==> src/rtl/voice_display_scheduler.sv <==
// voice_display_scheduler: validate received voice-command bytes, queue them and pace them onto the 7-segment display
module voice_display_scheduler #(
    parameter int          DEPTH       = 4,
    parameter logic [26:0] HOLD_CYCLES = 27'd100_000_000,
    parameter logic [27:0] IDLE_CYCLES = 28'd200_000_000,
    parameter int          CNT_W       = 28,
    parameter logic [5:0]  MAX_ID      = 6'd35,
    parameter logic [5:0]  BLANK_ID    = 6'd63
) (
    input  logic       clk,
    input  logic       nRESET,
    input  logic [7:0] rx_data,
    input  logic       rx_busy,
    output logic [5:0] id_out,
    output logic       id_valid,
    output logic       fifo_full,
    output logic       overflow,
    output logic [7:0] reject_count,
    output logic [1:0] state
);
    localparam int AW = $clog2(DEPTH);
    localparam logic [CNT_W-1:0] HOLD_LAST = CNT_W'(HOLD_CYCLES - 27'd1);
    localparam logic [CNT_W-1:0] IDLE_LAST = CNT_W'(IDLE_CYCLES - 28'd1);

    typedef enum logic [1:0] {IDLE = 2'd0, LOAD = 2'd1, SHOW = 2'd2, LINGER = 2'd3} state_t;

    state_t           st;
    logic [CNT_W-1:0] cnt;
    logic             rx_busy_q;
    logic [5:0]       mem [DEPTH];
    logic [AW-1:0]    wr_ptr, rd_ptr;
    logic [AW:0]      count;
    logic [5:0]       cand;
    logic             done, good, empty, pop, push;

    assign cand      = {rx_data[2], rx_data[3], rx_data[4], rx_data[5], rx_data[6], rx_data[7]};
    assign done      = rx_busy_q & ~rx_busy;
    assign good      = done & (rx_data[1:0] == 2'b00) & (cand <= MAX_ID);
    assign empty     = count == '0;
    assign fifo_full = count == (AW+1)'(DEPTH);
    assign pop       = (st == LOAD) & ~empty;
    assign push      = good & (~fifo_full | pop);
    assign state     = st;

    // FIFO storage; a full FIFO still accepts a byte when the head leaves on the same edge
    always_ff @(posedge clk) begin
        if (push) mem[wr_ptr] <= cand;
    end

    // byte detection, queue bookkeeping, overflow flag and reject counter
    always_ff @(posedge clk or negedge nRESET) begin
        if (!nRESET) begin
            rx_busy_q    <= 1'b0;
            wr_ptr       <= '0;
            rd_ptr       <= '0;
            count        <= '0;
            overflow     <= 1'b0;
            reject_count <= 8'd0;
        end else begin
            rx_busy_q <= rx_busy;
            if (push) wr_ptr <= wr_ptr + AW'(1);
            if (pop) rd_ptr <= rd_ptr + AW'(1);
            count <= count + (AW+1)'(push) - (AW+1)'(pop);
            if (good & fifo_full & ~pop) overflow <= 1'b1;
            if (done & ~good & (reject_count != 8'hFF)) reject_count <= reject_count + 8'd1;
        end
    end

    // display sequencer: load head, hold it, linger on the last ID, then blank
    always_ff @(posedge clk or negedge nRESET) begin
        if (!nRESET) begin
            st       <= IDLE;
            cnt      <= '0;
            id_out   <= BLANK_ID;
            id_valid <= 1'b0;
        end else begin
            case (st)
                IDLE: begin
                    id_out   <= BLANK_ID;
                    id_valid <= 1'b0;
                    if (!empty) st <= LOAD;
                end
                LOAD: begin
                    id_out   <= mem[rd_ptr];
                    id_valid <= 1'b1;
                    cnt      <= '0;
                    st       <= SHOW;
                end
                SHOW: begin
                    if (cnt == HOLD_LAST) begin
                        if (!empty) st <= LOAD;
                        else begin
                            cnt <= '0;
                            st  <= LINGER;
                        end
                    end else cnt <= cnt + CNT_W'(1);
                end
                LINGER: begin
                    if (!empty) st <= LOAD;
                    else if (cnt == IDLE_LAST) begin
                        st       <= IDLE;
                        id_out   <= BLANK_ID;
                        id_valid <= 1'b0;
                    end else cnt <= cnt + CNT_W'(1);
                end
            endcase
        end
    end
endmodule

==> config.mk <==
export PLATFORM = ihp-sg13g2
export DESIGN_NAME = voice_display_scheduler
export DESIGN_NICKNAME = d
export VERILOG_FILES = /design/src/rtl/voice_display_scheduler.sv
export SDC_FILE = /design/constraint.sdc
export NUM_CORES = 1
export LEC_CHECK = 0
export BUFFER_PORTS_ARGS = -buffer_cell sg13g2_buf_2
export CAP_MARGIN = 5
export CORE_ASPECT_RATIO = 2
export CORE_MARGIN = 30
export CORE_UTILIZATION = 30
export DETAILED_ROUTE_END_ITERATION = 7
export PLACE_DENSITY = 0.46
export REMOVE_ABC_BUFFERS = 1
export SYNTH_ARGS = -nofsm -noshare
export SYNTH_HDL_FRONTEND = slang
export SYNTH_SLANG_ARGS = --single-unit
==> constraint.sdc <==
create_clock -name clk -period 4.5 [get_ports clk]
set_clock_uncertainty 0.15 [all_clocks]
set_input_delay 0.675 -clock clk [delete_from_list [all_inputs] [get_ports clk]]
set_output_delay 0.675 -clock clk [all_outputs]
set_load 0.02 [all_outputs]
Yosys cells after proc, flatten, opt, wreduce, memory -nomap -nowiden

Memory sizes are Yosys's and may differ from the RTL's.
Cells that the tools add are included.

Memories kept: 1
Bits in registers: 54
Input bits: 11
Memory bits (writable): 24
Logic and storage cells: 74

Memory list:

| name | words | width | rd ports | clocked after Yosys merged registers in | wr ports | line | RTL |
|---|---|---|---|---|---|---|---|
| mem  | 4     | 6     | 1        | 0                                       | 1        | 30   | `logic [5:0] mem [DEPTH];` |

Muxes and demuxes: 19
Magnitude comparators: 1
Bitwise gates (word level): 15
Reductions and logical operators: 8
Equality and inequality tests: 14
Add/sub/neg operators: 6

Operators by type and width:

| cell                                            | count |
|---|---|
| 2-to-1 mux 28 bit                               | 4 |
| one-hot mux 28 bit (3 select lines)             | 1 |
| adder 28 x 1 -> 28 bit, second input constant   | 1 |
| == test 28 x 27 -> 1 bit, second input constant | 1 |
| == test 28 bit, second input constant           | 1 |
| one-hot mux 6 bit (3 select lines)              | 1 |
| 2-to-1 mux 6 bit                                | 2 |
| 2-to-1 mux 2 bit                                | 5 |
| inequality test 2 bit, second input constant    | 5 |
| bitwise AND 1 bit                               | 9 |
| adder 8 x 1 -> 8 bit, second input constant     | 1 |
| inequality test 8 bit, second input constant    | 1 |
| one-hot mux 2 bit (4 select lines)              | 1 |
| <= comparator 6 bit, second input constant      | 1 |
| inequality test 3 bit, second input constant    | 2 |
| AND reduction 3 bit                             | 2 |
| nonzero test 3 bit                              | 2 |
| inverter 1 bit                                  | 5 |
| adder 2 x 1 -> 2 bit, second input constant     | 2 |
| == test 2 bit, second input constant            | 2 |
| zero test 2 bit                                 | 2 |
| 2-to-1 mux 1 bit                                | 4 |
| AND reduction 4 bit                             | 1 |
| adder 3 x 1 -> 3 bit                            | 1 |
| other kinds (6)                                 | 6 |

Logic depth before layout (Yosys ltp)

Gate-level depths: netlist of the first run.

Depth in word-level cells: 7
Mapped depth: 9
Depth with buffers taken out: 7

Least setup slack after synthesis of the first run

Ideal clock, no wire load.

Kind: in2reg
Start point: in rx_busy
End point: mem mem[1][0]
Required time: 4.228 ns
Stages on the path: 6
Data arrival time: 1.568 ns
Setup time: 0.122 ns
Path slack: 2.660 ns
Path buffers: 0
Cells stage by stage: nand2b_1 nor3_1 and2_1 nand3_1 nor2_1 mux2_1

Cells in the longest elaborated chain, start to end: 7

Ends and longest elaborated chain:

| item                                   | line | RTL |
|---|---|---|
| start: declaration                     | 13   | `input logic rx_busy,` |
| inverter 1 bit                         | 37   | `assign done = rx_busy_q & ~rx_busy;` |
| bitwise AND 1 bit                      | 37   |  |
| bitwise AND 1 bit (2 in a row)         | 38   | `assign good = done & (rx_data[1:0] == 2'b00) & (cand <= MAX_ID);` |
| bitwise AND 1 bit                      | 42   | `assign push = good & (~fifo_full \| pop);` |
| 2-to-1 mux 1 bit                       | 47   | `if (push) mem[wr_ptr] <= cand;` |
| 2-to-1 mux 1 bit (not written as such) | 47   |  |
| end: declaration                       | 30   |  |

Every way passes these cells.

Worst setup path in the final report of the first run

Start point: reg cnt[9]
End point: reg cnt[21]

Cells in the longest elaborated chain, start to end: 4
Elaborated cells on any way between the ends: 10
Classes of those cells: add/sub (1); eq/ne (4); mux (4); reduce/logical (1)

Ends and longest elaborated chain:

| item                                | line    | RTL |
|---|---|---|
| start: declaration                  | 28      | `logic [CNT_W-1:0] cnt;` |
| start signal: assignment            | 96      | `end else cnt <= cnt + CNT_W'(1);` |
| start signal: assignment            | 104     | `end else cnt <= cnt + CNT_W'(1);` |
| adder 28 x 1 -> 28 bit              | 96, 104 |  |
| 2-to-1 mux 28 bit                   | 100     | `else if (cnt == IDLE_LAST) begin` |
| 2-to-1 mux 28 bit                   | 99      | `if (!empty) st <= LOAD;` |
| one-hot mux 28 bit (3 select lines) | 77      | `case (st)` |

Parallel ways exist; a longest one is shown, timed or not. The select of a mux whose other input is x is not followed.
A chain may end at the register's enable or synchronous reset.

==> results of run 1 <==
## cell type report
type	instances	area, sq um	share of cell area (%)
sequential	78	3820	45.6
multi-input combinational	262	3090	36.9
clock buffer	17	749	8.95
timing repair buffer	52	430	5.14
tie	24	174	2.08
inverter	15	94.3	1.13
clock inverter	2	10.9	0.130
## report_power, final
group	internal [mW]	switching, mW	total [mW]
Clock	0.533	0.229	0.762
Sequential	1.19	0.112	1.30
Combinational	0.203	0.213	0.416
Total	1.92	0.554	2.48
## per-stage QoR
| step | worst slack, ns | std cells | util [%] | total power, mW |
|---|---|---|---|---|
| CTS | 2.31 | 450 | 34.7 | 2.51 |
| detailed placement | 2.24 | 431 | 31.6 | 1.74 |
| global route | 2.12 | 450 | 34.7 | 2.59 |
| global placement | 2.26 | 431 | 31.6 | 1.73 |
| floorplan | 2.54 | 379 | - | 1.57 |
| finish | 2.30 | 450 | 34.7 | 2.48 |
## worst max-delay path, delay by kind of cell, from the launching register on
| family | cells | cell delay [ns] |
|---|---|---|
| flops | 1 | 0.22 |
| compound gates | 3 | 0.34 |
| buf+inv | 4 | 0.62 |
| simple gates | 3 | 0.74 |
## synth_stat cells, drive strengths merged
cell / n / area (sq um)
nor2b: 8 / 72.6
nor4: 5 / 54.4
nand3b: 6 / 76.2
xor2: 3 / 43.5
and2: 6 / 54.4
or3: 21 / 267
dfrbpq: 78 / 3820
mux2: 24 / 435
nand4: 14 / 152
inv: 15 / 94.3
nor3: 10 / 98.0
tiehi: 1 / 7.26
o21ai: 38 / 345
and4: 7 / 105
xnor2: 8 / 116
a22oi: 1 / 10.8
mux4: 6 / 229
buf: 19 / 298
nor2: 8 / 58.1
a21o: 6 / 76.2
a21oi: 30 / 343
nand3: 17 / 154
or4: 3 / 43.5
nand2: 26 / 189
and3: 8 / 102
a221oi: 1 / 14.5
or2: 1 / 9.07
nand2b: 5 / 45.4
## metal layers
metal / vias up / wire, um / track usage, %
Metal1: 1555 / - / -
Metal2: 1309 / 7950 / 11.3
Metal3: 38 / 5010 / 5.21
Metal4: 0 / 489 / 0.156
Metal5: - / 0 / 0
## registers in the layout, summed over array words and instances, names as in the netlist
register and count:
cnt 28, count 3, id_out 6, id_valid 1, mem 24, overflow 1
rd_ptr 2, reject_count 8, rx_busy_q 1, state 2, wr_ptr 2
## worst paths after layout
kind	endpoint	slack (ns)	cells after the start
setup / recovery	cnt[21]	2.30	10
hold / removal	id_out[1]	0.13	2
setup reg to reg	cnt[21]	2.30	10
hold reg to reg	id_out[1]	0.13	2
max in group asynchronous	reject_count[4]	2.80	5
min in group asynchronous	cnt[7]	0.64	2
## logic make-up (layout without fill, tap and decap cells)
group / count (synthesis) / count (layout) / synth area share [%]
buffers and inverters: 34 / 86 / 5.36
DFF: 78 / 78 / 52.2
AOI/OAI and AO/OA: 76 / 76 / 10.8
muxes: 30 / 30 / 9.08
other: 1 / 24 / 0.0992
xor gates and xnor gates: 11 / 11 / 2.18
and+or+nand+nor: 145 / 145 / 20.2
==> summary.md, run 1 <==
| Metric | Value |
|---|---|
| Mapped Cells | `375` |
| FF-to-FF Start | `cnt[9]` |
| Final Hold Fails | `0` |
| Number of global-route vias before repair | `3045` |
| Core area | `24100 sq um` |
| Most frequent cells in the layout | `dfrbpq_1, o21ai_1, buf_2` |
| Pins over their fanout limit | `1` |
| Buffers added on ports | `29` |
| Status | `finished, violations left` |
| DRT iter0 DRCs | `169` |
| Slew Limit Fails | `0` |
| VDD IR max | `slightly below 2 mV` |
| Startpoint Class | `flop` |
| Worst-path maximum fanout | `8` |
| Via count | `2902` |
| Setup Fix Bufs, Post-CTS | `0` |
| Drt total wl | `13500 um` |
| Largest net degree at the start of global routing | `17` |
| DR WL/cell | `29.9 um` |
| CTS tree | `done` |
| Max_slew headroom | `77.6%` |
| Fmax achieved | `455 MHz` |
| Setup CP Type | `flop to flop` |
| Syn Std Cell Area | `7310 sq um` |
| Post-CTS Hold Buffers | `0` |
| Ports | `30` |
| Most used cell along the critical path | `buf_1` |
| Chip width | `170 um` |
| Violated checks | `fanout limit` |
| Hold crit path type | `flop to flop` |
| Die area | `47900 sq um` |
| Distinct cells, synth | `36` |
| Final min period | `2.20 ns` |
| Arrival time at the worst endpoint | `2.22 ns` |
| Slowest CP cell | `nand4_1` |
| First-pass GRT wire length | `21200 um` |
| Worst Max-Slew Pin Slew | `~0.56 ns` |
| RSZ-0062 raised after global routing | `false` |
| Slowest stage delay, CP | `0.30 ns` |
| DR DRC count | `0` |
| Detail Route Antenna Nets | `0` |
| CTS root buffer | `buf_8` |
| Reg clk slew, reported paths | `0.03 ns` |
| Gpl congestion | `slightly below 0.5` |
| Setup tns final | `0 ns` |
| Period utilization | `48.9%` |
| Placed cell areas | `7610 sq um` |
| Clk Latency, worst-skew pair | `about 0.30 ns` |
| GRT Overall Usage | `4.02%` |
| Pre-antenna DRT Iters | `4` |
| Initial antenna violation count | `0` |
| Die Ht | `281 um` |
| H-Tree Depth | `4` |
| Design area | `8370 sq um` |
| Commonest non-fill, non-tap cell in the layout | `dfrbpq_1` |
| Area delta synth->final | `14.5%` |
| Yosys Warn Count | `1` |
| Via density | `~6.4` |
| Clock Tree Buf Depth | `2` |
| PD cells | `296 nW/um^2` |
| TAP cells | `0` |
| Setup violations, final | `0` |
| Max Cap Violations | `0` |
| Antenna diode count | `0` |
| Crit. Startpoint | `cnt[9]` |
| Hold Crit Start | `id_out[1]` |
| Hpwl dp | `10400 um` |
| Share of cells above drive strength 1 | `between 10 and 15%` |
| Leak Pwr | `1020 nW` |
| Clock sink count | `between 70 and 80` |
| Yosys reg bits | `78` |
| Register area share after synthesis | `52.2%` |
| Worst-path cell chain | `nor4_1, nand4_1, o21ai_1, and4_1, buf_1, buf_1, inv_8, buf_1, a21o_1, a21oi_2` |
| # resized after CTS | `0` |
| Setup crit end kind | `flop` |
| Min Hold Slack | `0.134 ns` |
| NumNets Final | `461` |
| Grt total ovfl | `0` |
| Mean Syn Cell Area | `slightly below 20 sq um` |
| Cts bufs inserted | `17` |
| Fill cells | `approximately 1600` |
| FP Rows | `58` |
| Worst Path Required | `4.52 ns` |
| Initial core utilization | `30.3%` |
Note: power is estimated with default switching activity, not from simulation.
==> run 2, diff against run 1 <==
==> constraint.sdc (replaced) <==
create_clock -name clk -period 2.27 [get_ports clk]
set_clock_uncertainty 0.15 [all_clocks]
set_input_delay 0.3405 -clock clk [delete_from_list [all_inputs] [get_ports clk]]
set_output_delay 0.3405 -clock clk [all_outputs]
set_load 0.02 [all_outputs]
==> run 2 against run 1 <==
Compared with the run above: the flow still finishes with violations (fanout limit); core utilization increased by 0.35 points; via count increased by 3.5%; register-to-register slack got worse by 2.0 ns; critical path depth decreased by 2; sequential cell count unchanged; cell count increased by 2.2%; clock-buffer cell count unchanged; sequential share of layout area decreased by 0.45 points; global-route usage increased by 0.061 points; die area unchanged; sequential power increased by 98%; clock power increased by 98%; largest power group unchanged.
==> summary.md, run 2 (synthesized netlist as in run 1, its figures left out) <==
| Metric | Value |
|---|---|
| Combinational Power Share | `17.2%` |
| Violated checks | `fanout limit` |
| Gpl congestion | `between 0.4 and 0.5` |
| Via density | `6.53` |
| Reg clk slew, reported paths | `0.03 ns` |
| Setup crit end kind | `flop` |
| Pre-antenna DRT Iters | `4` |
| Startpoint Class | `flop` |
| TAP cells | `0` |
| Cts bufs inserted | `17` |
| Via count | `about 3000` |
| DR WL/cell | `30.2 um` |
| Largest net degree at the start of global routing | `17` |
| Setup Fix Bufs, Post-CTS | `0` |
| Pins over their fanout limit | `1` |
| Max Cap Violations | `0` |
| H-Tree Depth | `4` |
| FP Rows | `58` |
| Min Hold Slack | `slightly below 0.1 ns` |
| Sw Pwr | `between 1 and 1.5 mW` |
| RSZ-0062 raised after global routing | `false` |
| Clock Tree Buf Depth | `2` |
| Final min period | `2.02 ns` |
| Power share of the clock group | `a little under a third` |
| Grt total ovfl | `0` |
| Antenna diode count | `0` |
| Max reg flops | `28` |
| Slowest CP cell | `and4_1` |
| Worst path bufs/invs | `2` |
| Drt total wl | `between 10000 and 15000 um` |
| Hpwl dp | `10900 um` |
| Worst-path maximum fanout | `8` |
| Setup tns final | `0 ns` |
| Most used cell along the critical path | `buf_1` |
| Slew Limit Fails | `0` |
| DRT iter0 DRCs | `190` |
| Status | `finished, violations left` |
| CTS root buffer | `buf_8` |
| Fmax achieved | `slightly below 500 MHz` |
| Arrival time at the worst endpoint | `2.04 ns` |
| Area of the multi-input gates | `around 3100 sq um` |
| Final Non-Filler Cells | `460` |
| NumNets Final | `471` |
| Commonest non-fill, non-tap cell in the layout | `dfrbpq_1` |
| FF-to-FF Start | `cnt[3]` |
| Hold crit path type | `input port to asynchronous set/reset pin` |
| Die Ht | `281 um` |
| Worst Path Required | `2.29 ns` |
| DR DRC count | `0` |
| Placed cell areas | `7680 sq um` |
| Initial antenna violation count | `0` |
| Clk Latency, worst-skew pair | `0.30 ns` |
| Final Hold Fails | `0` |
| Setup CP Type | `flop to flop` |
| Initial core utilization | `30.3%` |
| Worst-path cell chain | `and4_2, nand4_1, o21ai_1, and4_1, buf_1, buf_1, or3_1, a21oi_1` |
| Sw Ratio | `a little under a quarter` |
| Clock sink count | `between 70 and 80` |
| Internal reg-to-reg setup slack | `0.25 ns` |
| Period utilization | `89.0%` |
| Ports | `30` |
| Buffers added on ports | `29` |
| Design area | `8460 sq um` |
| Chip width | `roughly 170 um` |
| # resized after CTS | `0` |
| R2R depth | `8` |
| Detail Route Antenna Nets | `0` |
| Int Power | `3.82 mW` |
| Leak Pwr | `a little over 1000 nW` |
| Die area | `47900 sq um` |
| Max_slew headroom | `around 84%` |
| Register area | `about 3800 sq um` |
| CP top delay family | `simple AND/OR/NAND/NOR gates` |
| Share of cells above drive strength 1 | `13.9%` |
| Number of global-route vias before repair | `~3100` |
| First-pass GRT wire length | `between 20000 and 25000 um` |
| VDD IR max | `6.30 mV` |
| Slowest stage delay, CP | `0.28 ns` |
| GRT Overall Usage | `4.08%` |
| Tot Pwr | `4.94 mW` |
| Area delta synth->final | `15.6%` |
| Post-CTS Hold Buffers | `1` |
| Core area | `24100 sq um` |
| Largest Register | `cnt` |
| CTS tree | `done` |
| Largest registers | `cnt x28, mem x24, reject_count x8` |
| Setup violations, final | `0` |
| Most frequent cells in the layout | `dfrbpq_1, o21ai_1, buf_1` |
| R2R Path End | `cnt[5]` |
| Worst Max-Slew Pin Slew | `0.403 ns` |
| Post-placement cell count | `440` |
| Fill cells | `around 1500` |
| PD cells | `584 nW/um^2` |
| Flop pwr share | `~52%` |
[run 2: changes by cell type in the layout (fill, tap and decap cells not counted), sizes merged]
cell	previous run	this run
dlygate4sd3	0	1
buf	69	78
[run 2: through the flow]
step                      setup WS, ns  utilization (%)
final                            0.251             35.1
after detailed placement         0.274             31.9
after floorplan                  0.339                -
after CTS                        0.262             35.1
after global placement           0.294             31.9
after global routing            0.0399             35.1
[run 2: cell type report]
type | count | share of cell area [%]
flip-flops and latches | 78 | 45.2
multi-input cells | 262 | 36.6
clock buffers | 17 | 8.86
repair buffers | 62 | 6.07
tie cells | 24 | 2.06
inverters | 15 | 1.12
clock inverters | 2 | 0.129
[run 2: worst max-delay path by stage]
stage	from	end	slack [ns]	depth (start not counted)
final	cnt[3]	cnt[5]	0.25	8
after global routing	cnt[3]	cnt[6]	0.04	8
after CTS	cnt[3]	cnt[5]	0.26	8
after detailed placement	cnt[3]	cnt[5]	0.27	8
after global placement	cnt[4]	cnt[5]	0.29	8
after floorplan	cnt[1]	cnt[24]	0.34	6
[run 2: metal layers]
| layer | share of wire [%] | vias to the layer above | global-route usage, % | wire length, um |
|---|---|---|---|---|
| Metal2 | 60 | 1368 | 11.6 | 8310 |
| Metal3 | 38 | 65 | 5.39 | 5210 |
| Metal1 | - | 1572 | - | - |
| Metal4 | 2.6 | 0 | 0 | 356 |
| Metal5 | 0 | - | 0 | 0 |
[run 2: power by group through the flow]
stage | logic, mW | clock network [mW] | registers [mW]
floorplan | 0.541 | 0 | 2.57
global placement | 0.857 | 0 | 2.60
global route | 0.945 | 1.58 | 2.62
CTS | 0.867 | 1.53 | 2.59
finish | 0.848 | 1.51 | 2.58
detailed placement | 0.863 | 0 | 2.60
==> run 3, diff against run 2 <==
--- a/config.mk
+++ b/config.mk
@@ -5,12 +5,13 @@
 export SDC_FILE = /design/constraint.sdc
 export NUM_CORES = 1
 export LEC_CHECK = 0
-export BUFFER_PORTS_ARGS = -buffer_cell sg13g2_buf_2
+export BUFFER_PORTS_ARGS = -buffer_cell sg13g2_buf_4
 export CAP_MARGIN = 5
 export CORE_ASPECT_RATIO = 2
 export CORE_MARGIN = 30
 export CORE_UTILIZATION = 30
 export DETAILED_ROUTE_END_ITERATION = 7
+export MAX_ROUTING_LAYER = Metal4
 export PLACE_DENSITY = 0.46
 export REMOVE_ABC_BUFFERS = 1
 export SYNTH_ARGS = -nofsm -noshare
==> constraint.sdc (replaced) <==
create_clock -name clk -period 2.5 [get_ports clk]
set_clock_uncertainty 0.15 [all_clocks]
set_input_delay 0.375 -clock clk [delete_from_list [all_inputs] [get_ports clk]]
set_output_delay 0.375 -clock clk [all_outputs]
set_load 0.02 [all_outputs]
==> run 3 against run 2 <==
Compared with the run above: non-clock buffer count decreased by 6; register-to-register slack improved by 0.28 ns; largest power group unchanged; via count decreased by 1.3%; the run still ends with fanout limit unresolved; design area increased by 1.2%; cell count decreased by 1.3%; setup slack improved by 0.28 ns; wire length decreased by 2.9%.
==> summary.md, run 3 (synthesized netlist as in run 1, its figures left out) <==
| Metric | Value |
|---|---|
| Antenna diode count | `0` |
| DR DRC count | `0` |
| Via density | `6.54` |
| CTS tree | `done` |
| Worst-path cell chain | `and4_2, nand4_1, o21ai_1, and4_1, buf_1, buf_1, or3_1, a21oi_2` |
| Area delta synth->final | `17.1%` |
| Cts bufs inserted | `17` |
| Die area | `47900 sq um` |
| Violated checks | `fanout limit` |
| CP top delay family | `simple AND/OR/NAND/NOR gates` |
| GRT Overall Usage | `5.49%` |
| Gpl congestion | `0.601` |
| Detail Route Antenna Nets | `0` |
| Pre-antenna DRT Iters | `5` |
| Ports | `30` |
| Setup violations, final | `0` |
| DR WL/cell | `between 20 and 30 um` |
| Commonest non-fill, non-tap cell in the layout | `dfrbpq_1` |
| Initial antenna violation count | `0` |
| Setup CP Type | `flop to flop` |
| Arrival time at the worst endpoint | `1.99 ns` |
| Worst-path maximum fanout | `7` |
| Area of the multi-input gates | `3090 sq um` |
| Core area | `24100 sq um` |
| Largest registers | `cnt x28, mem x24, reject_count x8` |
| Fill cells | `1545` |
| Pins over their fanout limit | `1` |
| PD cells | `527 nW/um^2` |
| Slowest CP cell | `and4_1` |
| Max Cap Violations | `0` |
| FP Rows | `58` |
| Largest Register | `cnt` |
| Final Hold Fails | `0` |
| Status | `finished, violations left` |
| Via count | `approximately 3000` |
| Fmax achieved | `508 MHz` |
| Period utilization | `78.7%` |
| Worst path bufs/invs | `2` |
| Share of cells above drive strength 1 | `about 14%` |
| Clock sink count | `78` |
| Min Hold Slack | `0.0254 ns` |
| Setup crit end kind | `flop` |
| Slew Limit Fails | `0` |
| Setup tns final | `0 ns` |
| Worst Max-Slew Pin Slew | `0.440 ns` |
| First-pass GRT wire length | `roughly 21000 um` |
| Largest net degree at the start of global routing | `17` |
| NumNets Final | `465` |
| Final min period | `between 1.5 and 2 ns` |
| RSZ-0062 raised after global routing | `false` |
| Reg clk slew, reported paths | `0.03 ns` |
| Die Ht | `281 um` |
| Hold crit path type | `input port to flop` |
| Max_slew headroom | `82.5%` |
| Setup Fix Bufs, Post-CTS | `0` |
| Number of global-route vias before repair | `2986` |
| Drt total wl | `13500 um` |
| Clock Tree Buf Depth | `2` |
| TAP cells | `0` |
| Chip width | `170 um` |
| Worst Path Required | `2.52 ns` |
| Slowest stage delay, CP | `0.31 ns` |
| Most frequent cells in the layout | `dfrbpq_1, o21ai_1, buf_4` |
| Post-CTS Hold Buffers | `0` |
| H-Tree Depth | `4` |
| Leak Pwr | `1020 nW` |
| Buffers added on ports | `29` |
| Max reg flops | `28` |
| Register area | `between 3000 and 4000 sq um` |
| VDD IR max | `3.70 mV` |
| Clk Latency, worst-skew pair | `0.30 ns` |
| Hpwl dp | `about 11000 um` |
| Most used cell along the critical path | `buf_1` |
| Grt total ovfl | `0` |
| DRT iter0 DRCs | `around 150` |
| Initial core utilization | `30.3%` |
| Final core occ | `35.5%` |
| Startpoint Class | `flop` |
| CTS root buffer | `buf_8` |
| # resized after CTS | `0` |
-- run 3: worst reg2reg max path, stage by stage (launching register included) --
cell	delay (ns)
dfrbpq_1	0.22
and4_2	0.25
nand4_1	0.22
o21ai_1	0.14
and4_1	0.31
buf_1	0.20
buf_1	0.17
or3_1	0.13
a21oi_2	0.05
-- run 3: report_power, final --
group / internal (mW) / total (mW) / switching (mW)
logic: 0.412 / 0.805 / 0.393
registers: 2.14 / 2.34 / 0.205
clock network: 0.959 / 1.37 / 0.410
-- run 3: final cells by class --
type | instances | area share [%]
timing repair buffer | 56 | 7.23
multi-input combinational | 262 | 36.1
tie | 24 | 2.03
sequential | 78 | 44.6
clock inverter | 2 | 0.127
clock buffer | 17 | 8.75
inverter | 15 | 1.10
-- run 3: layer usage --
| layer | vias up | GRT usage [%] | part of all wire [%] | wire length (um) |
|---|---|---|---|---|
| Metal1 | 1560 | - | - | - |
| Metal2 | 1372 | 11.3 | 62 | 8330 |
| Metal3 | 35 | 5.22 | 37 | 5000 |
| Metal4 | 0 | 0 | 1.1 | 146 |
| Metal5 | - | - | 0 | 0 |
-- run 3: per-stage QoR --
| step | power (mW) | area (sq um) | std cells | setup WS (ns) |
|---|---|---|---|---|
| after floorplan | 2.82 | 7180 | 379 | 0.569 |
| after CTS | 4.57 | 8560 | 454 | 0.523 |
| after global placement | 3.17 | 7800 | 435 | 0.566 |
| after global routing | 4.72 | 8560 | 454 | 0.385 |
| final | 4.52 | 8560 | 454 | 0.533 |
| after detailed placement | 3.18 | 7800 | 435 | 0.551 |
-- run 3: path summary, 6_finish.rpt --
| check | startpoint | depth (start not counted) | slack, ns | end |
|---|---|---|---|---|
| worst max-delay path | cnt[4] | 8 | 0.53 | cnt[16] |
| worst min-delay path | rx_busy | 1 | 0.03 | rx_busy_q |
| min in group asynchronous | nRESET | 1 | 0.16 | cnt[3] |
| worst max register to register | cnt[4] | 8 | 0.53 | cnt[16] |
| max in group asynchronous | nRESET | 3 | 1.52 | cnt[24] |
| worst min register to register | id_out[3] | 2 | 0.13 | id_out[3] |
